[src/rtl/load_store_unit_if.sv]
// rtl/load_store_unit_if.sv - data-memory request/response bus of the load/store unit
//
// Purpose: carries one word-wide request (address, write data, byte enables,
//   direction) from the load/store unit to data memory and the completion
//   handshake back.
// Signals:
//   mem_req    LSU -> mem  request, held until mem_ack or abort
//   mem_we     LSU -> mem  1 = write
//   mem_addr   LSU -> mem  word-aligned address
//   mem_wdata  LSU -> mem  lane-replicated store data
//   mem_be     LSU -> mem  byte enables, bit i = byte lane i
//   mem_ack    mem -> LSU  request completes this cycle
//   mem_rdata  mem -> LSU  read word, valid with mem_ack on reads
// Modports: master (load/store unit side), slave (memory side).
interface load_store_unit_if;
  logic        mem_req;
  logic        mem_we;
  logic [31:0] mem_addr;
  logic [31:0] mem_wdata;
  logic [3:0]  mem_be;
  logic        mem_ack;
  logic [31:0] mem_rdata;

  modport master (
    output mem_req,
    output mem_we,
    output mem_addr,
    output mem_wdata,
    output mem_be,
    input  mem_ack,
    input  mem_rdata
  );

  modport slave (
    input  mem_req,
    input  mem_we,
    input  mem_addr,
    input  mem_wdata,
    input  mem_be,
    output mem_ack,
    output mem_rdata
  );
endinterface

[src/rtl/load_store_unit.sv]
// rtl/load_store_unit.sv - memory-access stage executing LOAD/STORE via a req/ack data bus
//
// Purpose: takes the ALU result as effective address and performs one byte,
//   halfword or word load/store per request. Stores get lane-replicated write
//   data and byte enables; loads are sign/zero extended from the addressed lane.
//   The core stalls while busy is high; done pulses for one cycle per operation.
// Parameters:
//   TIMEOUT_CYCLES  cycles spent waiting for mem_ack before the request is aborted
//   TO_W            width of the timeout counter
// Ports:
//   clk, rst        clock and synchronous active-high reset
//   start           request valid, only looked at in IDLE
//   opcode, funct3  instruction fields selecting LOAD/STORE and access size
//   addr            effective address
//   store_data      rs2 value for stores
//   busy            high whenever not IDLE
//   done, err       completion pulse and its error qualifier
//   rdata           extended load result, held until the next load completes
//   mem             load_store_unit_if master modport towards data memory
// Build option:
//   MISALIGN_TRAP_EN  when defined, misaligned halfword/word accesses complete
//                     immediately with err=1 and never issue a memory request.
module load_store_unit #(
  parameter int TIMEOUT_CYCLES = 16,
  parameter int TO_W           = 5
) (
  input  logic                      clk,
  input  logic                      rst,
  input  logic                      start,
  input  logic [6:0]                opcode,
  input  logic [2:0]                funct3,
  input  logic [31:0]               addr,
  input  logic [31:0]               store_data,
  output logic                      busy,
  output logic                      done,
  output logic                      err,
  output logic [31:0]               rdata,
  load_store_unit_if.master         mem
);

  localparam logic [6:0] OP_LOAD  = 7'b0000011;
  localparam logic [6:0] OP_STORE = 7'b0100011;

  // Size field shared by loads and stores: funct3[1:0] = 00 byte, 01 half, 10 word.
  localparam logic [1:0] SZ_B = 2'b00;
  localparam logic [1:0] SZ_H = 2'b01;

  localparam logic [TO_W-1:0] TO_LAST = TO_W'(TIMEOUT_CYCLES - 1);

  typedef enum logic [1:0] {
    S_IDLE = 2'd0,
    S_REQ  = 2'd1,
    S_DONE = 2'd2
  } state_t;

  state_t          state_q, state_d;
  logic [2:0]      funct3_q, funct3_d;
  logic [1:0]      lo_q, lo_d;
  logic            is_load_q, is_load_d;
  logic [TO_W-1:0] cnt_q, cnt_d;
  logic            err_q, err_d;
  logic [31:0]     rdata_q, rdata_d;
  logic            mem_req_q, mem_req_d;
  logic            mem_we_q, mem_we_d;
  logic [31:0]     mem_addr_q, mem_addr_d;
  logic [31:0]     mem_wdata_q, mem_wdata_d;
  logic [3:0]      mem_be_q, mem_be_d;

  logic            req_is_load;
  logic            req_is_store;
  logic            f3_legal;
  logic            misaligned;
  logic [3:0]      be_calc;
  logic [31:0]     wdata_calc;
  logic [31:0]     lane_word;
  logic [15:0]     lane_half;
  logic [31:0]     load_ext;

  // Request decode: size-derived byte enables and replicated write data.
  always_comb begin
    req_is_load  = (opcode == OP_LOAD);
    req_is_store = (opcode == OP_STORE);

    f3_legal = 1'b0;
    if (req_is_load) begin
      f3_legal = (funct3 == 3'b000) || (funct3 == 3'b001) || (funct3 == 3'b010) ||
                 (funct3 == 3'b100) || (funct3 == 3'b101);
    end else if (req_is_store) begin
      f3_legal = (funct3 == 3'b000) || (funct3 == 3'b001) || (funct3 == 3'b010);
    end

`ifdef MISALIGN_TRAP_EN
    misaligned = ((funct3[1:0] == SZ_H) && addr[0]) ||
                 ((funct3[1:0] == 2'b10) && (addr[1:0] != 2'b00));
`else
    misaligned = 1'b0;
`endif

    case (funct3[1:0])
      SZ_B:    be_calc = 4'b0001 << addr[1:0];
      SZ_H:    be_calc = 4'b0011 << {addr[1], 1'b0};
      default: be_calc = 4'b1111;
    endcase

    case (funct3[1:0])
      SZ_B:    wdata_calc = {4{store_data[7:0]}};
      SZ_H:    wdata_calc = {2{store_data[15:0]}};
      default: wdata_calc = store_data;
    endcase
  end

  // Load extraction uses the captured size and low address bits, since the
  // core-side inputs may already have moved on while the request is pending.
  always_comb begin
    lane_word = mem.mem_rdata >> {lo_q, 3'b000};
    lane_half = lo_q[1] ? mem.mem_rdata[31:16] : mem.mem_rdata[15:0];
    case (funct3_q)
      3'b000:  load_ext = {{24{lane_word[7]}}, lane_word[7:0]};
      3'b001:  load_ext = {{16{lane_half[15]}}, lane_half};
      3'b100:  load_ext = {24'h000000, lane_word[7:0]};
      3'b101:  load_ext = {16'h0000, lane_half};
      default: load_ext = mem.mem_rdata;
    endcase
  end

  // Next-state and registered-output logic.
  always_comb begin
    state_d     = state_q;
    funct3_d    = funct3_q;
    lo_d        = lo_q;
    is_load_d   = is_load_q;
    cnt_d       = cnt_q;
    err_d       = err_q;
    rdata_d     = rdata_q;
    mem_req_d   = mem_req_q;
    mem_we_d    = mem_we_q;
    mem_addr_d  = mem_addr_q;
    mem_wdata_d = mem_wdata_q;
    mem_be_d    = mem_be_q;

    case (state_q)
      S_IDLE: begin
        err_d = 1'b0;
        if (start && (req_is_load || req_is_store)) begin
          funct3_d  = funct3;
          lo_d      = addr[1:0];
          is_load_d = req_is_load;
          if (!f3_legal || misaligned) begin
            // Rejected before touching the bus: memory outputs keep their old values.
            state_d = S_DONE;
            err_d   = 1'b1;
          end else begin
            state_d     = S_REQ;
            cnt_d       = '0;
            mem_req_d   = 1'b1;
            mem_we_d    = req_is_store;
            mem_addr_d  = {addr[31:2], 2'b00};
            mem_be_d    = be_calc;
            mem_wdata_d = wdata_calc;
          end
        end
      end

      S_REQ: begin
        if (mem.mem_ack) begin
          state_d   = S_DONE;
          mem_req_d = 1'b0;
          err_d     = 1'b0;
          if (is_load_q) begin
            rdata_d = load_ext;
          end
        end else if (cnt_q == TO_LAST) begin
          // Last permitted wait cycle without ack: abort, rdata untouched.
          state_d   = S_DONE;
          mem_req_d = 1'b0;
          err_d     = 1'b1;
        end else begin
          cnt_d = cnt_q + TO_W'(1);
        end
      end

      S_DONE: begin
        state_d = S_IDLE;
        err_d   = 1'b0;
      end

      default: begin
        state_d   = S_IDLE;
        mem_req_d = 1'b0;
        err_d     = 1'b0;
      end
    endcase
  end

  always_ff @(posedge clk) begin
    if (rst) begin
      state_q     <= S_IDLE;
      funct3_q    <= 3'b000;
      lo_q        <= 2'b00;
      is_load_q   <= 1'b0;
      cnt_q       <= '0;
      err_q       <= 1'b0;
      rdata_q     <= 32'h0;
      mem_req_q   <= 1'b0;
      mem_we_q    <= 1'b0;
      mem_addr_q  <= 32'h0;
      mem_wdata_q <= 32'h0;
      mem_be_q    <= 4'b0000;
    end else begin
      state_q     <= state_d;
      funct3_q    <= funct3_d;
      lo_q        <= lo_d;
      is_load_q   <= is_load_d;
      cnt_q       <= cnt_d;
      err_q       <= err_d;
      rdata_q     <= rdata_d;
      mem_req_q   <= mem_req_d;
      mem_we_q    <= mem_we_d;
      mem_addr_q  <= mem_addr_d;
      mem_wdata_q <= mem_wdata_d;
      mem_be_q    <= mem_be_d;
    end
  end

  assign busy          = (state_q != S_IDLE);
  assign done          = (state_q == S_DONE);
  assign err           = err_q;
  assign rdata         = rdata_q;
  assign mem.mem_req   = mem_req_q;
  assign mem.mem_we    = mem_we_q;
  assign mem.mem_addr  = mem_addr_q;
  assign mem.mem_wdata = mem_wdata_q;
  assign mem.mem_be    = mem_be_q;

endmodule

[src/flat_wrapper.sv]
// flat-port wrapper written by rule: the top's interface ports become plain ports
module load_store_unit_flat 
#(
  parameter int TIMEOUT_CYCLES = 16,
  parameter int TO_W           = 5
)
  (clk, rst, start, opcode, funct3, addr, store_data, busy, done, err, rdata, mem_mem_req, mem_mem_we, mem_mem_addr, mem_mem_wdata, mem_mem_be, mem_mem_ack, mem_mem_rdata);
  load_store_unit_if mem_i ();
  input  logic clk;
  input  logic rst;
  input  logic start;
  input  logic [6:0] opcode;
  input  logic [2:0] funct3;
  input  logic [31:0] addr;
  input  logic [31:0] store_data;
  output logic busy;
  output logic done;
  output logic err;
  output logic [31:0] rdata;
  output wire logic [$bits(mem_i.mem_req)-1:0] mem_mem_req;
  output wire logic [$bits(mem_i.mem_we)-1:0] mem_mem_we;
  output wire logic [$bits(mem_i.mem_addr)-1:0] mem_mem_addr;
  output wire logic [$bits(mem_i.mem_wdata)-1:0] mem_mem_wdata;
  output wire logic [$bits(mem_i.mem_be)-1:0] mem_mem_be;
  input wire logic [$bits(mem_i.mem_ack)-1:0] mem_mem_ack;
  input wire logic [$bits(mem_i.mem_rdata)-1:0] mem_mem_rdata;
  assign mem_mem_req = mem_i.mem_req;
  assign mem_mem_we = mem_i.mem_we;
  assign mem_mem_addr = mem_i.mem_addr;
  assign mem_mem_wdata = mem_i.mem_wdata;
  assign mem_mem_be = mem_i.mem_be;
  assign mem_i.mem_ack = mem_mem_ack;
  assign mem_i.mem_rdata = mem_mem_rdata;
  load_store_unit #(.TIMEOUT_CYCLES(TIMEOUT_CYCLES), .TO_W(TO_W)) u_core (.clk(clk), .rst(rst), .start(start), .opcode(opcode), .funct3(funct3), .addr(addr), .store_data(store_data), .busy(busy), .done(done), .err(err), .rdata(rdata), .mem(mem_i));
endmodule
[config.mk]
export PLATFORM = ihp-sg13g2
export DESIGN_NAME = load_store_unit_flat
export DESIGN_NICKNAME = d
export VERILOG_FILES = /design/src/rtl/load_store_unit_if.sv /design/src/rtl/load_store_unit.sv /design/src/flat_wrapper.sv
export SDC_FILE = /design/constraint.sdc
export NUM_CORES = 1
export LEC_CHECK = 0
export ABC_AREA = 1
export BUFFER_PORTS_ARGS = -buffer_cell sg13g2_buf_4
export CAP_MARGIN = 20
export CORE_ASPECT_RATIO = 1.25
export CORE_UTILIZATION = 30
export DETAILED_ROUTE_END_ITERATION = 8
export GPL_TIMING_DRIVEN = 0
export HOLD_SLACK_MARGIN = 0.03
export PLACE_DENSITY = 0.6
export SLEW_MARGIN = 15
export SYNTH_ARGS = -nofsm -noshare
export SYNTH_HDL_FRONTEND = slang
export SYNTH_SLANG_ARGS = --single-unit
[constraint.sdc]
create_clock -name clk -period 1.42 [get_ports clk]
set_input_delay 0.142 -clock clk [delete_from_list [all_inputs] [get_ports clk]]
set_output_delay 0.142 -clock clk [all_outputs]
set_load 0.02 [all_outputs]
[ihp-sg13g2_excerpts/config.mk]
# Some lines of ihp-sg13g2/config.mk
# A value set with ?= is a default, which the design's own settings replace.
export DONT_USE_CELLS += \
sg13g2_lgcp_1 \
sg13g2_sighold \
sg13g2_slgcp_1 \
sg13g2_dfrbp_2
export CORE_MARGIN ?= 17.5
export PLACE_DENSITY ?= 0.65
export MIN_ROUTING_LAYER    ?= Metal2
export MAX_ROUTING_LAYER    ?= Metal5
[ihp-sg13g2_excerpts/tech.lef]
# Some lines of ihp-sg13g2/lef/sg13g2_tech.lef
LAYER Metal2
  TYPE ROUTING ;
  DIRECTION VERTICAL ;
  PITCH 0.48 ;
  WIDTH 0.20 ;
END Metal2
LAYER Metal3
  TYPE ROUTING ;
  DIRECTION HORIZONTAL ;
  PITCH 0.42 ;
  WIDTH 0.20 ;
END Metal3
LAYER Metal4
  TYPE ROUTING ;
  DIRECTION VERTICAL ;
  PITCH 0.48 ;
  WIDTH 0.20 ;
END Metal4
LAYER Metal5
  TYPE ROUTING ;
  DIRECTION HORIZONTAL ;
  PITCH 0.42 ;
  WIDTH 0.20 ;
END Metal5
# Some lines of ihp-sg13g2/lef/sg13g2_stdcell.lef
SITE CoreSite
  CLASS CORE ;
  SIZE 0.48 BY 3.78 ;
END CoreSite
[ihp-sg13g2_excerpts/setRC.tcl]
# Some lines of ihp-sg13g2/setRC.tcl
# kohm/um and pF/um, for estimates until the routed wires are extracted.
set_layer_rc -layer Metal2 -resistance 2.53519E-03 -capacitance 1.69121E-04
set_layer_rc -layer Metal3 -resistance 1.54329E-03 -capacitance 1.82832E-04
set_layer_rc -layer Metal4 -resistance 6.31424E-04 -capacitance 1.66454E-04
set_layer_rc -layer Metal5 -resistance 6.84051E-04 -capacitance 8.57431E-05
set_wire_rc -signal -resistance 2.07259E-03 -capacitance 1.73072E-04
set_wire_rc -clock -resistance 2.48603E-03 -capacitance 1.44812E-04
[ihp-sg13g2_excerpts/cells.lib]
/* Parts of the Liberty data used for synthesis and timing (excerpt, values as in the source).
   Cells: for some kinds of gate, the type with the most instances after synthesis of run 1. It also
   covers part of the worst setup path after layout of run 1. Delay tables are given for some arcs
   of that path, cut to the rows and columns near its slews and loads. The other tables are samples,
   cut to their first index points. Everything else is left out. */
/* ihp-sg13g2/lib/sg13g2_stdcell_typ_1p20V_25C.lib */
library (sg13g2_stdcell_typ_1p20V_25C) {
  delay_model : table_lookup;
  capacitive_load_unit (1,pf);
  leakage_power_unit : "1pW";
  time_unit : "1ns";
  voltage_unit : "1V";
  nom_temperature : 25;
  nom_voltage : 1.2;
  operating_conditions (sg13g2_stdcell_typ_1p20V_25C) {
    process : 1;
    temperature : 25;
    voltage : 1.2;
  }
  lu_table_template (TIMING_DELAY_7x7ds1) {
    variable_1 : input_net_transition;
    variable_2 : total_output_net_capacitance;
  }
  power_lut_template (passive_POWER_7x1ds1) {
    variable_1 : input_transition_time;
  }
  cell (sg13g2_a21oi_1) {
    area : 9.072;
    cell_leakage_power : 114.477;
    pin (Y) {
      direction : "output";
      function : "!((A1*A2)+B1)";
      timing () {
        related_pin : "A1";
        timing_sense : negative_unate;
        timing_type : combinational;
        cell_fall (TIMING_DELAY_7x7ds1) {
          index_1 ("0.0186, 0.0966");
          index_2 ("0.001, 0.0234");
          values ( \
            "0.0394872, 0.134277", \
            "0.0686326, 0.176287" \
          );
        }
      }
    }
    pin (A1) {
      direction : "input";
      capacitance : 0.00301392;
      rise_capacitance : 0.00298592;
      fall_capacitance : 0.00304192;
    }
    pin (A2) {
      direction : "input";
      capacitance : 0.00304949;
      rise_capacitance : 0.00309582;
      fall_capacitance : 0.00300316;
    }
    pin (B1) {
      direction : "input";
      capacitance : 0.00287829;
      rise_capacitance : 0.0029488;
      fall_capacitance : 0.00280779;
    }
  }
  cell (sg13g2_buf_4) {
    area : 14.5152;
    pin (X) {
      direction : "output";
      function : "A";
      timing () {
        related_pin : "A";
        timing_sense : positive_unate;
        timing_type : combinational;
        cell_fall (TIMING_DELAY_7x7ds1) {
          index_1 ("0.0186, 0.0966, 0.174");
          index_2 ("0.001, 0.0936");
          values ( \
            "0.0624446, 0.126646", \
            "0.0998451, 0.165055", \
            "0.124525, 0.191821" \
          );
        }
      }
    }
    pin (A) {
      direction : "input";
      capacitance : 0.00370215;
      rise_capacitance : 0.0038592;
      fall_capacitance : 0.00354511;
    }
  }
  cell (sg13g2_dfrbpq_1) {
    area : 48.9888;
    cell_leakage_power : 510.516;
    pin (Q) {
      direction : "output";
      function : "IQ";
      timing () {
        related_pin : "CLK";
        timing_sense : non_unate;
        timing_type : rising_edge;
        cell_fall (TIMING_DELAY_7x7ds1) {
          index_1 ("0.0186, 0.0966");
          index_2 ("0.001, 0.0234, 0.039");
          values ( \
            "0.154285, 0.209118, 0.243731", \
            "0.191894, 0.246853, 0.281603" \
          );
        }
      }
    }
    pin (CLK) {
      direction : "input";
      capacitance : 0.00276968;
      rise_capacitance : 0.00296935;
      fall_capacitance : 0.00253673;
      internal_power () {
        rise_power (passive_POWER_7x1ds1) {
          index_1 ("0.0186, 0.0966");
          values ( \
            "0.0110468, 0.0106605" \
          );
        }
      }
    }
    pin (D) {
      direction : "input";
      capacitance : 0.00141962;
      rise_capacitance : 0.00140953;
      fall_capacitance : 0.00142972;
    }
    pin (RESET_B) {
      direction : "input";
      capacitance : 0.00508666;
      rise_capacitance : 0.00509659;
      fall_capacitance : 0.00507838;
    }
    ff (IQ,IQN) {
      clear : "RESET_B'";
      clocked_on : "CLK";
      next_state : "D";
    }
  }
  cell (sg13g2_nand3_1) {
    area : 9.072;
    pin (Y) {
      direction : "output";
      function : "!(A*B*C)";
      timing () {
        related_pin : "C";
        timing_sense : negative_unate;
        timing_type : combinational;
        cell_fall (TIMING_DELAY_7x7ds1) {
          index_1 ("0.0186, 0.0966");
          index_2 ("0.001, 0.0234");
          values ( \
            "0.0571511, 0.192513", \
            "0.0828929, 0.223763" \
          );
        }
      }
    }
    pin (A) {
      direction : "input";
      capacitance : 0.00287977;
      rise_capacitance : 0.00291574;
      fall_capacitance : 0.0028438;
    }
    pin (B) {
      direction : "input";
      capacitance : 0.00300949;
      rise_capacitance : 0.00311491;
      fall_capacitance : 0.00290407;
    }
    pin (C) {
      direction : "input";
      capacitance : 0.00297917;
      rise_capacitance : 0.00310025;
      fall_capacitance : 0.00285809;
    }
  }
  cell (sg13g2_nor2_2) {
    area : 10.8864;
    pin (Y) {
      direction : "output";
      function : "!(A+B)";
      timing () {
        related_pin : "A";
        timing_sense : negative_unate;
        timing_type : combinational;
        cell_rise (TIMING_DELAY_7x7ds1) {
          index_1 ("0.0186, 0.0966");
          index_2 ("0.0234, 0.039");
          values ( \
            "0.106203, 0.15156", \
            "0.136898, 0.183051" \
          );
        }
      }
    }
    pin (A) {
      direction : "input";
      capacitance : 0.00580332;
      rise_capacitance : 0.0057576;
      fall_capacitance : 0.00584904;
    }
    pin (B) {
      direction : "input";
      capacitance : 0.00560432;
      rise_capacitance : 0.00575112;
      fall_capacitance : 0.00545751;
    }
  }
  cell (sg13g2_o21ai_1) {
    area : 9.072;
    cell_leakage_power : 126.64;
    pin (Y) {
      direction : "output";
      function : "!((A1+A2)*B1)";
    }
    pin (A1) {
      direction : "input";
      capacitance : 0.00337155;
      rise_capacitance : 0.00346418;
      fall_capacitance : 0.00327892;
    }
    pin (A2) {
      direction : "input";
      capacitance : 0.0033406;
      rise_capacitance : 0.00352754;
      fall_capacitance : 0.00315366;
    }
    pin (B1) {
      direction : "input";
      capacitance : 0.00320963;
      rise_capacitance : 0.00329962;
      fall_capacitance : 0.00311964;
    }
  }
}
* Word level (Yosys, flattened, before mapping)
Index checks and enable logic that the tools add are counted.
** Storage, ports and cells
- Output and inout port bits :: 105
- Input bits :: 110
- Word-level logic and storage cells :: 79
- Bits in registers :: 114
** Operators by class
- Shift operators :: 3
- Equality and inequality tests :: 18
- Reductions and logical operators :: 18
- Multiplexer cells :: 26
- Bitwise logic cells :: 1
- $add $sub $neg :: 1
** Operators with widths (number)
- one-hot mux 32 bit (4 select lines) :: 1
- one-hot mux 32 bit (2 select lines) :: 1
- >> shifter 32 x 5 -> 8 bit :: 1
- two-way mux 5 bit :: 4
- two-way mux 16 bit :: 1
- == test 3 bit, second input constant :: 4
- two-way mux 1 bit :: 10
- one-hot mux 5 bit (2 select lines) :: 1
- two-way mux 2 bit :: 4
- one-hot mux 4 bit (2 select lines) :: 1
- == test 7 x 2 -> 1 bit, second input constant :: 1
- == test 7 x 6 -> 1 bit, second input constant :: 1
- == test 3 x 1 -> 1 bit, second input constant :: 2
- logical NOT 3 bit :: 2
- AND reduction 3 bit :: 2
- adder 5 x 1 -> 5 bit, second input constant :: 1
- == test 5 x 4 -> 1 bit, second input constant :: 1
- logical OR 1 bit :: 5
- AND reduction 5 bit :: 1
- == test 2 x 1 -> 1 bit, second input constant :: 2
- logical NOT 2 bit :: 2
- != test 2 x 1 -> 1 bit, second input constant :: 2
- != test 2 bit, second input constant :: 2
- one-hot mux 2 bit (2 select lines) :: 1
- 12 further kinds :: 14

* Logic depth before layout (Yosys ltp)
Gate-level depths: netlist of run 1.
- Depth after elaboration :: 9
- Gate-level depth with buffers :: 11
- Depth with buffers taken out :: 10

* Worst setup path before layout of run 1
OpenSTA, ideal clock, no wires.
- Kind :: reg-to-reg
- Start :: register u_core.state_q[0]
- End :: register u_core.cnt_q[1]
- Data arrival time :: 0.997 ns
- Buffers on the path :: 1
- Required time :: 1.297 ns
- Path slack :: 0.300 ns
- Clock period less this slack :: 1.120 ns
- Setup time :: 0.123 ns
- Cell stages (with the launch flop) :: 9
- Cell sequence :: dfrbpq_1 > nor2_2 > inv_2 > nor4_2 > nand2b_2 > buf_4 > nand2_2 > nand2_1 > a21oi_2
** On the way
- Longest elaborated chain between the ends :: 3
- Elaborated cells between the ends (all ways) :: 9
- Those cells by class :: eq/ne (5); mux (1); reduce/logical (3)
** Ends and longest elaborated chain
- start: declaration :: RTL line load_store_unit.sv:56 : state_t state_q, state_d;
- start signal: assignment :: RTL line load_store_unit.sv:210 : state_q <= state_d;
- == test 2 x 1 -> 1 bit or logical NOT 2 bit (tied branches) :: RTL line load_store_unit.sv:141 : case (state_q)
- != test 2 bit (no line), or another cell as far along
- AND reduction 5 bit (no line)
- end signal: assignment :: RTL line load_store_unit.sv:214 : cnt_q <= cnt_d;
- end: declaration :: RTL line load_store_unit.sv:60 : logic [TO_W-1:0] cnt_q, cnt_d;
Several ways; a longest one is shown, not always the timed one.
A chain may end at the register's enable or synchronous reset.

* Worst setup path after layout of run 1
- Start :: register u_core.lo_q[1]
- End :: register u_core.rdata_q[28] (netlist: u_core.rdata[28])
** On the way
- Longest elaborated chain between the ends :: 2
- Elaborated cells between the ends (all ways) :: 3
- Those cells by class :: shift (1); mux (2)
** Ends and longest elaborated chain
- start: declaration :: RTL line load_store_unit.sv:58 : logic [1:0] lo_q, lo_d;
- start signal: assignment :: RTL line load_store_unit.sv:212 : lo_q <= lo_d;
- >> shifter 32 x 5 -> 8 bit or two-way mux 16 bit (tied branches) :: RTL line load_store_unit.sv:115, load_store_unit.sv:116
- one-hot mux 32 bit (4 select lines) * :: RTL line load_store_unit.sv:117 : case (funct3_q)
- end signal: assignment :: RTL line load_store_unit.sv:216 : rdata_q <= rdata_d;
- end: declaration :: RTL line load_store_unit.sv:62 : logic [31:0] rdata_q, rdata_d;
Mark *: on every way between the ends. The rest lies on a longest branch, timed or not.

* The excerpt's cells in the synthesized netlist of run 1
** Instances and area
- a21oi_1 :: number 148, area of all instances 1342.7 µm²
- dfrbpq_1 :: number 114, area of all instances 5584.7 µm²
- o21ai_1 :: number 109, area of all instances 988.8 µm²
- nand3_1 :: number 6, area of all instances 54.4 µm²
- buf_4 :: number 5, area of all instances 72.6 µm²
- nor2_2 :: number 3, area of all instances 32.7 µm²
- other types (24) :: number 252, area of all instances 2166.1 µm²
- all cells :: number 637, area of all instances 10242.0 µm²

* Cell delays on the worst setup path of the routed design of run 1
Loads are pin plus wire capacitance. Wire resistance can move a delay away from a plain table lookup.
** Launch
- Kind :: reg-to-reg
- Clock arrival at the launching flip-flop :: 0.3586 ns
** Arc by arc
- dfrbpq_1 :: pins CLK to Q, transitions rise to fall, wire delay to the input 0.0000 ns, input slew 0.0229 ns, fanout 1, load capacitance 0.0041 pF, arc delay 0.1639 ns
- buf_4 :: pins A to X, transitions fall to fall, wire delay to the input 0.0000 ns, input slew 0.0227 ns, fanout 8, load capacitance 0.0460 pF, arc delay 0.0951 ns
- inv_1 :: pins A to Y, transitions fall to rise, wire delay to the input 0.0002 ns, input slew 0.0485 ns, fanout 2, load capacitance 0.0072 pF, arc delay 0.0480 ns
- buf_2 :: pins A to X, transitions rise to rise, wire delay to the input 0.0001 ns, input slew 0.0411 ns, fanout 3, load capacitance 0.0188 pF, arc delay 0.0940 ns
- buf_4 :: pins A to X, transitions rise to rise, wire delay to the input 0.0003 ns, input slew 0.0487 ns, fanout 8, load capacitance 0.0381 pF, arc delay 0.1172 ns
- nand3_1 :: pins C to Y, transitions rise to fall, wire delay to the input 0.0002 ns, input slew 0.0536 ns, fanout 1, load capacitance 0.0035 pF, arc delay 0.0840 ns
- nand3_1 :: pins C to Y, transitions fall to rise, wire delay to the input 0.0000 ns, input slew 0.0549 ns, fanout 2, load capacitance 0.0144 pF, arc delay 0.0879 ns
- nor2_2 :: pins B to Y, transitions rise to fall, wire delay to the input 0.0001 ns, input slew 0.0802 ns, fanout 2, load capacitance 0.0099 pF, arc delay 0.0522 ns
- nor2_2 :: pins A to Y, transitions fall to rise, wire delay to the input 0.0001 ns, input slew 0.0361 ns, fanout 7, load capacitance 0.0370 pF, arc delay 0.1520 ns
- buf_8 :: pins A to X, transitions rise to rise, wire delay to the input 0.0012 ns, input slew 0.1667 ns, fanout 3, load capacitance 0.0133 pF, arc delay 0.1209 ns
- buf_4 :: pins A to X, transitions rise to rise, wire delay to the input 0.0001 ns, input slew 0.0275 ns, fanout 8, load capacitance 0.0354 pF, arc delay 0.1035 ns
- a21oi_1 :: pins A1 to Y, transitions rise to fall, wire delay to the input 0.0007 ns, input slew 0.0504 ns, fanout 1, load capacitance 0.0040 pF, arc delay 0.0650 ns
** At the end point
- Data arrival time :: 1.5454 ns
- Required time :: 1.6652 ns
- Path slack :: 0.1198 ns

==> reports/qor.yml, run 1 <==
yosys.cell_count.top_type: "a21oi_1"
worst_r2r_startpoint: "u_core.lo_q[1]"
max_freq_mhz: 769.1
clock_tree.root_cell: "buf_8"
firstDrtPassIters: 4
ant_nets: 0
hold_path_origin: "store_data[18]"
total_routed_wirelength_um: 32190
number_of_max_fanout_violations_in_the_final_report: 1
yosysTopAreaCell: "dfrbpq_1"
finClkSkew_ns: 0.01706
num_rows: 54
timing.final.max_slew_violations: 0
cellLeakagePower_nw: 1160
fin_hold_ws_ns: 0.05279
grtUsageTotal_pct: 8.802
synth-seq-cells: 114
p_int_w: 0.008042
synth_cell_type_count: 30
finish.net_count: 1255
status: "finished, violations left"
power.ir.vdd_worst_uv: 4441
stdcell_area_mm2: 0.01748
die-height_um: 241.6
power_frac_comb_pct: 5.9
clk_path_buf_depth: 3
cts_tree: "done"
switching_power_w: 0.001567
layout-drive-gt1-share_pct: 27.48
metal4_routed_length_um: 1151
yosys_warnings: 1
netlist.area_leader.share_pct: 54.53
crit_fanout: 8
syn2layout_area_growth_pct: 70.63
maxCapViolCount: 0
syn-instance-count: 637
num_io_pins: 215
io_buffer_count: 209
worstPathCellList: "buf_4, inv_1, buf_2, buf_4, nand3_1, nand3_1, nor2_2, nor2_2, buf_8, buf_4, a21oi_1"
fillerInstances: 1907
inserted_clock_buffers: 49
tap-cell-count: 0
setup.worst_path.end_class: "flip-flop"
netSwitchingFraction_pct: 16.31
post-route-drc-count: 0
critical_path.startpoint_type: "flip-flop"
transition_time_of_the_tightest_slew_check_pin_ns: 0.4878
finalSetupViolCount: 0
footprint_of_the_multi_input_gates_mm2: 0.003801
most_frequent_cp_cell: "buf_4"
power.clock.fraction_pct: 48.8
critical_path.slowest_cell: "dfrbpq_1"
core_region_area_mm2: 0.03361
type_of_the_setup_path_with_the_least_slack: "reg2reg"
ant_cells: 0
finalPower_w: 0.009611
metal3WireLength_um: 13920
detailroute.via_count: 6202
worst-path-buf-inv: 6
hp-class: "in2reg"
detail_route.iter0.violations: 320
finalWeightedCongestion: 0.5643
floorplan.die.width_um: 200.3
first_global_vias: 6474
placed_area_mm2: 0.01442
grt_max_degree: 17
synth_common_cells: "a21oi_1, dfrbpq_1, o21ai_1, inv_1, nand2_1"
worst-endpoint-required_ns: 1.67
cts_num_sinks: 114
violations: "max-fanout violations"
place.detailed.hpwl_um: 25320
post_synth_instance_area_mm2: 0.01024
path_delay_family: "buffers and inverters"
rsz_0062_raised_after_global_routing: "false"
via_per_inst: 5.360
power_frac_seq_pct: 45.3
initial_core_util_pct: 30.48
clock_tree.htree_level_count: 5
critical-path-max-stage-delay_ns: 0.16
wl_per_cell_um: 27.82
syn-mean-instance-area_um2: 16.08
dieArea_mm2: 0.04838
grt_first_pass_wirelength_um: 47550
synth.top_cells.by_area: "dfrbpq_1, a21oi_1, o21ai_1"
drt-metal2-wl_um: 17100
primary_ff_master_synth: "dfrbpq_1"
final_period_minus_worst_setup_slack_ns: 1.300
seq_area_frac_synth_pct: 54.53
register_area_mm2: 0.005585
critPathArrivalTime_ns: 1.55
maxSlewHeadroom_pct: 80.55
layoutNonFillerInstCount: 1157
global_route.overflow_total: 0
power_density_mw_per_mm2: 549.9
critPathLaunch: "u_core.lo_q[1]"
worstSkewPairLatency_ns: 0.38
finalHoldViolations: 0
placed_cells: 1003
final_critical_path_share_of_the_clock_period_pct: 91.56
clock_transition_at_the_registers_of_the_reported_paths_ns: 0.02
antenna_found_initial: 0
==> routing by layer <==
layer	global-route usage [%]	share of wire, %	vias to the layer above
Metal5	0	0.068	-
Metal3	13.64	43	172
Metal1	-	-	3192
Metal4	0.2517	3.6	11
Metal2	22.09	53	2827
==> cell type report <==
type                       count  area share [%]
inverter                      61           1.993
sequential                   114           31.96
clock inverter                14          0.4360
tie                          116           4.817
multi-input combinational    410           21.75
buffer                        50           2.980
clock buffer                  49           8.607
timing repair buffer         343           27.46
==> logic make-up (layout without fill, tap and decap cells) <==
family / count (synthesis) / in the layout / share of synthesized area (%)
mux: 7 / 7 / 1.240
other cells: 2 / 116 / 0.1417
buf+inv: 111 / 517 / 8.326
flops: 114 / 114 / 54.53
compound gates: 281 / 281 / 25.91
simple gates: 122 / 122 / 9.850
==> power by group through the flow <==
stage | sequential (W) | clock [W] | combinational (W)
2_1_floorplan | 0.00439 | 0 | 0.000156
3_3_place_gp | 0.00439 | 0 | 0.000379
3_5_place_dp | 0.00439 | 0 | 0.000394
4_1_cts | 0.00435 | 0.00475 | 0.000542
5_1_grt | 0.00435 | 0.00491 | 0.000610
6_report | 0.00436 | 0.00469 | 0.000565
==> cell usage in the layout (no fill, tap or decap), types with 3 or more instances in the layout <==
cell           count
buf_4            216
a21oi_1          148
dfrbpq_1         114
tiehi            114
o21ai_1          109
dlygate4sd3_1     83
inv_1             70
buf_1             61
nand2_1           47
buf_8             39
nor2_1            29
buf_2             27
buf_16            16
a221oi_1          15
nor3_1             8
and2_1             8
mux2_1             7
a22oi_1            7
nand3_1            6
nor2b_1            5
nand2_2            5
nor2_2             4
nand2b_1           4
inv_2              3
==> worst register-to-register path, stage by stage (launching register included) <==
cell and delay [ns]:
dfrbpq_1 0.16, buf_4 0.10, inv_1 0.05, buf_2 0.09, buf_4 0.12, nand3_1 0.08
nand3_1 0.09, nor2_2 0.05, nor2_2 0.15, buf_8 0.12, buf_4 0.10, a21oi_1 0.07
==> flip-flops by register name, indices dropped and copies added (netlist names) <==
register,cells
u_core.cnt_q,5
u_core.err,1
u_core.funct3_q,3
u_core.is_load_q,1
u_core.lo_q,2
u_core.mem.mem_addr,30
u_core.mem.mem_be,4
u_core.mem.mem_req,1
u_core.mem.mem_wdata,32
u_core.mem.mem_we,1
u_core.rdata,32
u_core.state_q,2
==> path summary, 6_finish.rpt <==
check | slack [ns] | cells after the start | endpoint
setup / recovery | 0.12 | 11 | u_core.rdata[28]
setup reg to reg | 0.12 | 11 | u_core.rdata[28]
hold reg to reg | 0.27 | 2 | u_core.cnt_q[4]
hold / removal | 0.05 | 4 | u_core.mem.mem_wdata[18]
==> stage by stage <==
stage / utilization [%] / setup slack, ns / TNS [ns]
after floorplan: - / 0.2998 / 0
after global placement: 41.97 / 0.04408 / 0
after detailed placement: 42.89 / -0.5171 / -27.95
after CTS: 51.66 / -0.004686 / -0.004686
after global routing: 52.00 / 0.01246 / 0
final: 52.00 / 0.1198 / 0
==> what timing repair did <==
action,in CTS,in global routing
hold buffers,82,1
setup endpoints to repair,73,75
gates resized for setup,10,13
pin swaps,2,2
setup buffers,1,7
hold endpoints to repair,81,1
Power figures use the tool's default switching activity.
==> inputs of run 2 (changes only) <==
Settings changed: SETUP_SLACK_MARGIN set to 0.15.
==> run 2 against run 1 <==
The run still ends with max-fanout violations unresolved. First-iteration DRC count is 3.1% lower. Combinational power is 0.7% higher. Cell area is 0.93% higher. Total power hardly changed. Routed wire length is 0.69% higher. Core utilization is 0.49 points higher. Global-route usage hardly changed. Critical path depth is 4 lower.
==> reports/qor.yml, run 2 (synthesis gave the netlist of run 1 again) <==
first_global_vias: 6505  # was 6,474
worst_r2r_startpoint: "u_core.state_q[0]"  # was u_core.lo_q[1]
inserted_clock_buffers: 49  # unchanged
ant_cells: 0  # unchanged
place.detailed.hpwl_um: 25320  # unchanged
finalSetupViolCount: 0  # unchanged
grtUsageTotal_pct: 8.836  # was 8.802%
cts_tree: "done"  # unchanged
layout-drive-gt1-share_pct: 28.83  # was 27.48%
most_common_library_cell_in_the_layout_ignoring_fill_and_taps: "buf_4"  # unchanged
fin_hold_ws_ns: 0.05480  # was 0.05279 ns
num_io_pins: 215  # unchanged
clk_path_buf_depth: 3  # unchanged
critPathLaunch: "u_core.state_q[0]"  # was u_core.lo_q[1]
cellLeakagePower_nw: 1155  # was 1160 nW
maxSlewHeadroom_pct: 79.82  # was 80.55%
die-height_um: 241.6  # unchanged
grt_max_degree: 17  # unchanged
status: "finished, violations left"  # unchanged
clock_tree.root_cell: "buf_8"  # unchanged
finClkSkew_ns: 0.009378  # was 0.01706 ns
critPathArrivalTime_ns: 1.42  # was 1.55 ns
finish.net_count: 1260  # was 1,255
path_delay_family: "buffers and inverters"  # unchanged
power.ir.vdd_worst_uv: 4442  # was 4441 uV
tap-cell-count: 0  # unchanged
clock_tree.htree_level_count: 5  # unchanged
initial_core_util_pct: 30.48  # unchanged
placed_cells: 1003  # unchanged
dieArea_mm2: 0.04838  # unchanged
floorplan.die.width_um: 200.3  # unchanged
transition_time_of_the_tightest_slew_check_pin_ns: 0.5059  # was 0.4878 ns
hold_path_origin: "store_data[18]"  # unchanged
finalHoldViolations: 0  # unchanged
number_of_max_fanout_violations_in_the_final_report: 1  # unchanged
clock_transition_at_the_registers_of_the_reported_paths_ns: 0.02  # about the same
post-route-drc-count: 0  # unchanged
critical-path-max-stage-delay_ns: 0.20  # was 0.16 ns
via_per_inst: 5.310  # was 5.360
worst-path-buf-inv: 3  # was 6
worst-endpoint-required_ns: 1.66  # was 1.67 ns
critical_path.startpoint_type: "flip-flop"  # unchanged
commonest_non_fill_non_tap_cells_in_the_layout: "buf_4, a21oi_1, tiehi"  # was buf_4, a21oi_1, dfrbpq_1, tiehi, o21ai_1
global_route.overflow_total: 0  # unchanged
layoutNonFillerInstCount: 1162  # was 1,157
grt_first_pass_wirelength_um: 47710  # was 47,550 um
violations: "max-fanout violations"  # unchanged
antenna_found_initial: 0  # unchanged
cts_num_sinks: 114  # unchanged
post-route-util_pct: 52.49  # was 52.00%
core_region_area_mm2: 0.03361  # unchanged
final_period_minus_worst_setup_slack_ns: 1.181  # was 1.300 ns
io_buffer_count: 209  # unchanged
power_density_mw_per_mm2: 545.1  # was 549.9 mW/mm^2
maxCapViolCount: 0  # unchanged
final_critical_path_share_of_the_clock_period_pct: 83.18  # was 91.56%
worst-r2r-setup-slack_ns: 0.24  # was 0.12 ns
wl_per_cell_um: 27.89  # was 27.82 um
rsz_0062_raised_after_global_routing: "true"  # was false
detail_route.iter0.violations: 310  # was 320
max_freq_mhz: 846.6  # was 769.1 MHz
detailroute.via_count: 6170  # was 6,202
setup.worst_path.end_class: "flip-flop"  # unchanged
num_rows: 54  # unchanged
hp-class: "in2reg"  # unchanged
ant_nets: 0  # unchanged
timing.final.max_slew_violations: 0  # unchanged
critical_path.slowest_cell: "dfrbpq_1"  # unchanged
worstSkewPairLatency_ns: 0.37  # was 0.38 ns
firstDrtPassIters: 5  # was 4
worstPathCellList: "nor2b_2, nand3_1, buf_4, buf_1, buf_1, a21oi_1, a21oi_1"  # was buf_4, inv_1, buf_2, buf_4, nand3_1, nand3_1, nor2_2, nor2_2, buf_8, buf_4, a21oi_1
syn2layout_area_growth_pct: 72.22  # was 70.63%
finalWeightedCongestion: 0.5643  # unchanged
type_of_the_setup_path_with_the_least_slack: "reg2reg"  # unchanged
fillerInstances: 1895  # was 1,907
crit_fanout: 8  # unchanged
total_routed_wirelength_um: 32410  # was 32,190 um
-- run 2: path summary, 6_finish.rpt --
| check | endpoint | cells after the start |
|---|---|---|
| hold reg to reg | u_core.cnt_q[4] | 2 |
| setup / recovery | u_core.rdata[29] | 7 |
| hold / removal | u_core.mem.mem_wdata[18] | 4 |
| setup reg to reg | u_core.rdata[29] | 7 |
-- run 2: timing repair --
action | 4_1_cts | 5_1_grt
endpoints found under the setup margin | 97 | 87
hold buffers | 82 | 2
resized for setup | 17 | 32
pin swaps | 4 | 7
setup buffers | 6 | 6
endpoints found under the hold margin | 81 | 2
-- run 2: tightest hold or removal path, cell delays in order --
cell	delay [ns]
buf_4	0.06
nand2_1	0.03
and2_1	0.09
a21oi_1	0.06
-- run 2: final cells by class --
cell class,count,area (um^2),share of cell area [%]
multi-input combinational,410,3821,21.66
buffer,50,549.8,3.117
sequential,114,5587,31.67
inverter,61,350.2,1.985
tie,116,841.9,4.773
timing repair buffer,348,4910,27.83
clock inverter,14,76.20,0.4320
clock buffer,49,1504,8.527
-- run 2: report_power, final --
part	internal, W	switching [W]	total, W
clock network	0.00336	0.00133	0.00469
logic	0.000328	0.000241	0.000569
registers	0.00435	0.000000848	0.00436
-- run 2: through the flow --
| stage | cell area (um^2) | setup slack, ns | setup TNS, ns | total power [W] |
|---|---|---|---|---|
| after floorplan | 11070 | 0.2998 | 0 | 0.004545 |
| after global placement | 14100 | 0.04408 | 0 | 0.004768 |
| after detailed placement | 14420 | -0.5171 | -27.95 | 0.004783 |
| after CTS | 17420 | 0.1414 | 0 | 0.009649 |
| after global routing | 17640 | 0.1358 | 0 | 0.009883 |
| final | 17640 | 0.2388 | 0 | 0.009616 |
-- run 2: layer usage --
metal / vias to the layer above / global-route usage, % / wire (um)
Metal2: 2800 / 22.20 / 17140
Metal5: - / 0 / 0
Metal4: 0 / 0.2517 / 1288
Metal3: 165 / 13.67 / 13990
Metal1: 3205 / - / -
==> inputs of run 3 (changes only) <==
Settings changed: ABC_AREA 1 to 0.
Clock period 1.42 ns to 1.1 ns, I/O delays scaled along.
==> run 3 against run 2 <==
The flow finishes with violations (max-fanout violations, negative setup slack). Synthesized area increased by 2.5%. Sequential share of layout area decreased by 5.2 points. Core utilization rose by 9.5 points. Clock power up 31%. Combinational power grew 46%. Cell area is 20% higher. Sequential cell count did not move. Largest cell class is now non-clock buffers. Synthesized cell count is 0.31% lower. Global-route usage up 0.76 points. Critical endpoint is now u_core.rdata[11]. Critical path type unchanged.
==> reports/qor.yml, run 3 <==
synth_common_cells: "nand2_1, a21oi_1, dfrbpq_1, o21ai_1, buf_1"  # was a21oi_1, dfrbpq_1, o21ai_1, inv_1, nand2_1
synth.top_cells.by_area: "dfrbpq_1, nand2_1, a21oi_1"  # was dfrbpq_1, a21oi_1, o21ai_1
stdcell_area_mm2: 0.02113  # was 0.01764 mm^2
global_route.overflow_total: 0  # unchanged
critical_path.slowest_cell: "dfrbpq_2"  # was dfrbpq_1
finish.net_count: 1321  # was 1,260
power_density_mw_per_mm2: 596.8  # was 545.1 mW/mm^2
synth_cell_type_count: 30  # unchanged
combinational_family_with_the_most_area_after_synthesis: "simple AND/OR/NAND/NOR gates"  # was compound AO/OA/AOI/OAI gates
yosys.cell_count.top_type: "nand2_1"  # was a21oi_1
ant_nets: 0  # unchanged
cts_tree: "done"  # unchanged
critPathArrivalTime_ns: 1.43  # was 1.42 ns
final_critical_path_share_of_the_clock_period_pct: 107.0  # was 83.18%
placed_area_mm2: 0.01482  # was 0.01442 mm^2
post_synth_instance_area_mm2: 0.01050  # was 0.01024 mm^2
max_freq_mhz: 849.6  # was 846.6 MHz
yosysTopAreaCell: "dfrbpq_1"  # unchanged
finalHoldViolations: 0  # unchanged
synth_compound_gate_area_share_pct: 17.88  # was 25.91%
ant_cells: 0  # unchanged
violations: "max-fanout violations, negative setup slack"  # was max-fanout violations
worstPathCellList: "buf_8, buf_16, nor2b_2, buf_2, buf_8, buf_2, buf_2, a21o_1, a22oi_1, a21oi_1"  # was nor2b_2, nand3_1, buf_4, buf_1, buf_1, a21oi_1, a21oi_1
syn-instance-count: 635  # was 637
finalWeightedCongestion: 0.5748  # was 0.5643
clock_tree.htree_level_count: 5  # unchanged
placed_cells: 1003  # unchanged
final_period_minus_worst_setup_slack_ns: 1.177  # was 1.181 ns
worstSkewPairLatency_ns: 0.38  # was 0.37 ns
wl_per_cell_um: 29.87  # was 27.89 um
via_per_inst: 5.331  # was 5.310
seq_area_frac_synth_pct: 53.18  # was 54.53%
layout-drive-gt1-share_pct: 46.52  # was 28.83%
timing.setup.tns_ns: -1.796  # was 0 ns
timing.final.max_slew_violations: 0  # unchanged
inserted_clock_buffers: 49  # unchanged
critical-path-max-stage-delay_ns: 0.19  # was 0.20 ns
yosys.area_share.xor_xnor_pct: 0  # unchanged
tap-cell-count: 0  # unchanged
floorplan.die.width_um: 202.3  # was 200.3 um
final_critical_path_setup_slack_ns: -0.07698  # was 0.2388 ns
post-route-drc-count: 0  # unchanged
maxSlewHeadroom_pct: 87.56  # was 79.82%
die-height_um: 244.2  # was 241.6 um
finalSetupViolCount: 78  # was 0
netlist.area_leader.share_pct: 53.18  # was 54.53%
detail_route.iter0.violations: 394  # was 310
crit_fanout: 4  # was 8
dieArea_mm2: 0.04941  # was 0.04838 mm^2
clock_tree.root_cell: "buf_8"  # unchanged
first_global_vias: 6845  # was 6,505
type_of_the_setup_path_with_the_least_slack: "reg2reg"  # unchanged
footprint_of_the_multi_input_gates_mm2: 0.005131  # was 0.003821 mm^2
synth-seq-cells: 114  # unchanged
core_region_area_mm2: 0.03410  # was 0.03361 mm^2
finClkSkew_ns: 0.01435  # was 0.009378 ns
register_area_mm2: 0.005594  # was 0.005587 mm^2
place.detailed.hpwl_um: 25370  # was 25,320 um
rsz_0062_raised_after_global_routing: "true"  # unchanged
firstDrtPassIters: 5  # unchanged
post_synth_mux_area_share_pct: 4.319  # was 1.240%
synth_simple_gate_area_share_pct: 18.37  # was 9.850%
fillerInstances: 1610  # was 1,895
worst-endpoint-required_ns: 1.35  # was 1.66 ns
num_rows: 54  # unchanged
critical_path.startpoint_type: "flip-flop"  # unchanged
initial_core_util_pct: 30.80  # was 30.48%
num_io_pins: 215  # unchanged
clk_path_buf_depth: 3  # unchanged
transition_time_of_the_tightest_slew_check_pin_ns: 0.3119  # was 0.5059 ns
maxCapViolCount: 0  # unchanged
layoutNonFillerInstCount: 1223  # was 1,162
total_routed_wirelength_um: 36530  # was 32,410 um
io_buffer_count: 211  # was 209
antenna_found_initial: 0  # unchanged
pre_cts_ws_ns: -0.4455  # was -0.5171 ns
power.ir.vdd_worst_uv: 24810  # was 4442 uV
grt_first_pass_wirelength_um: 52060  # was 47,710 um
cellLeakagePower_nw: 1073  # was 1155 nW
commonest_non_fill_non_tap_cells_in_the_layout: "buf_4, tiehi, dfrbpq_1"  # was buf_4, a21oi_1, tiehi
clock_transition_at_the_registers_of_the_reported_paths_ns: 0.03  # was 0.02 ns
primary_ff_master_synth: "dfrbpq_1"  # unchanged
detailroute.via_count: 6520  # was 6,170
most_frequent_cp_cell: "buf_2"
number_of_max_fanout_violations_in_the_final_report: 1  # unchanged
syn2layout_area_growth_pct: 101.2  # was 72.22%
cts_num_sinks: 114  # unchanged
most_common_library_cell_in_the_layout_ignoring_fill_and_taps: "buf_4"  # unchanged
hp-class: "in2reg"  # unchanged
setup.worst_path.end_class: "flip-flop"  # unchanged
grtUsageTotal_pct: 9.594  # was 8.836%
syn-mean-instance-area_um2: 16.54  # was 16.08 um^2
grt_max_degree: 17  # unchanged
status: "finished, violations left"  # unchanged
yosys_warnings: 1  # unchanged
==> run 3: cell types whose count changed in the layout (fill, tap and decap cells not counted), sizes merged, moves of 9 or more <==
cell	before	now
mux2	7	25
nand2	52	157
nor2b	6	15
inv	75	22
buf	363	414
nor2	33	19
a21oi	150	116
dlygate4sd3	84	99
o21ai	109	55
and2	8	17
==> run 3: path summary, 6_finish.rpt <==
path,from,to,slack (ns),depth (start not counted)
worst max-delay path,u_core.lo_q[1],u_core.rdata[11],-0.08,10
worst min-delay path,mem_mem_ack,u_core.cnt_q[3],0.06,4
worst max register to register,u_core.lo_q[1],u_core.rdata[11],-0.08,10
worst min register to register,u_core.cnt_q[4],u_core.cnt_q[4],0.29,1
==> run 3: metal layers <==
metal | global-route usage [%] | routed length [um]
Metal2 | 24.95 | 20080
Metal5 | 0 | 0
Metal4 | 0.1744 | 1008
Metal3 | 14.55 | 15440
==> run 3: cell type report <==
class / instances / area share (%)
plain buffers: 53 / 5.281
clock buffers: 49 / 7.119
clock inverters: 14 / 0.3607
flip-flops and latches: 114 / 26.47
tie cells: 116 / 3.985
inverters: 8 / 0.2404
repair buffers: 411 / 32.25
multi-input cells: 458 / 24.29
==> run 3: cells by family (layout without fill, tap and decap cells) <==
family                 count (synthesis)  in the layout
muxes                                 25             25
and+or+nand+nor                      237            237
buffers and inverters                 61            535
other                                  2            116
DFF                                  114            114
AOI/OAI and AO/OA                    196            196
==> run 3: critical path: cells and delay by family (launching register included) <==
| family | cells | cell delay [ns] |
|---|---|---|
| flip-flops | 1 | 0.19 |
| AO/OA/AOI/OAI | 3 | 0.33 |
| buffers and inverters | 6 | 0.47 |
| AND/OR/NAND/NOR | 1 | 0.08 |
==> run 3: power by group <==
group | switching, W | internal, W
Combinational | 0.000347 | 0.000484
Sequential | 0.00000346 | 0.00563
Clock | 0.00180 | 0.00434
Total | 0.00215 | 0.0105
==> run 3: per-stage QoR <==
step / utilization [%] / total power, W / hold slack [ns]
final: 61.97 / 0.01261 / 0.05595
after global routing: 61.97 / 0.01295 / 0.05339
after CTS: 59.85 / 0.01259 / 0.03089
after detailed placement: 43.45 / 0.006197 / 0.2841
after global placement: 42.54 / 0.006175 / 0.2804
after floorplan: - / 0.005877 / 0.2132
==> run 3: what timing repair did <==
item	4_1_cts	5_1_grt
hold buffers	93	6
setup buffers	44	14
endpoints found under the setup margin	112	116
pin swaps	111	57
endpoints found under the hold margin	95	6
resized for setup	289	80
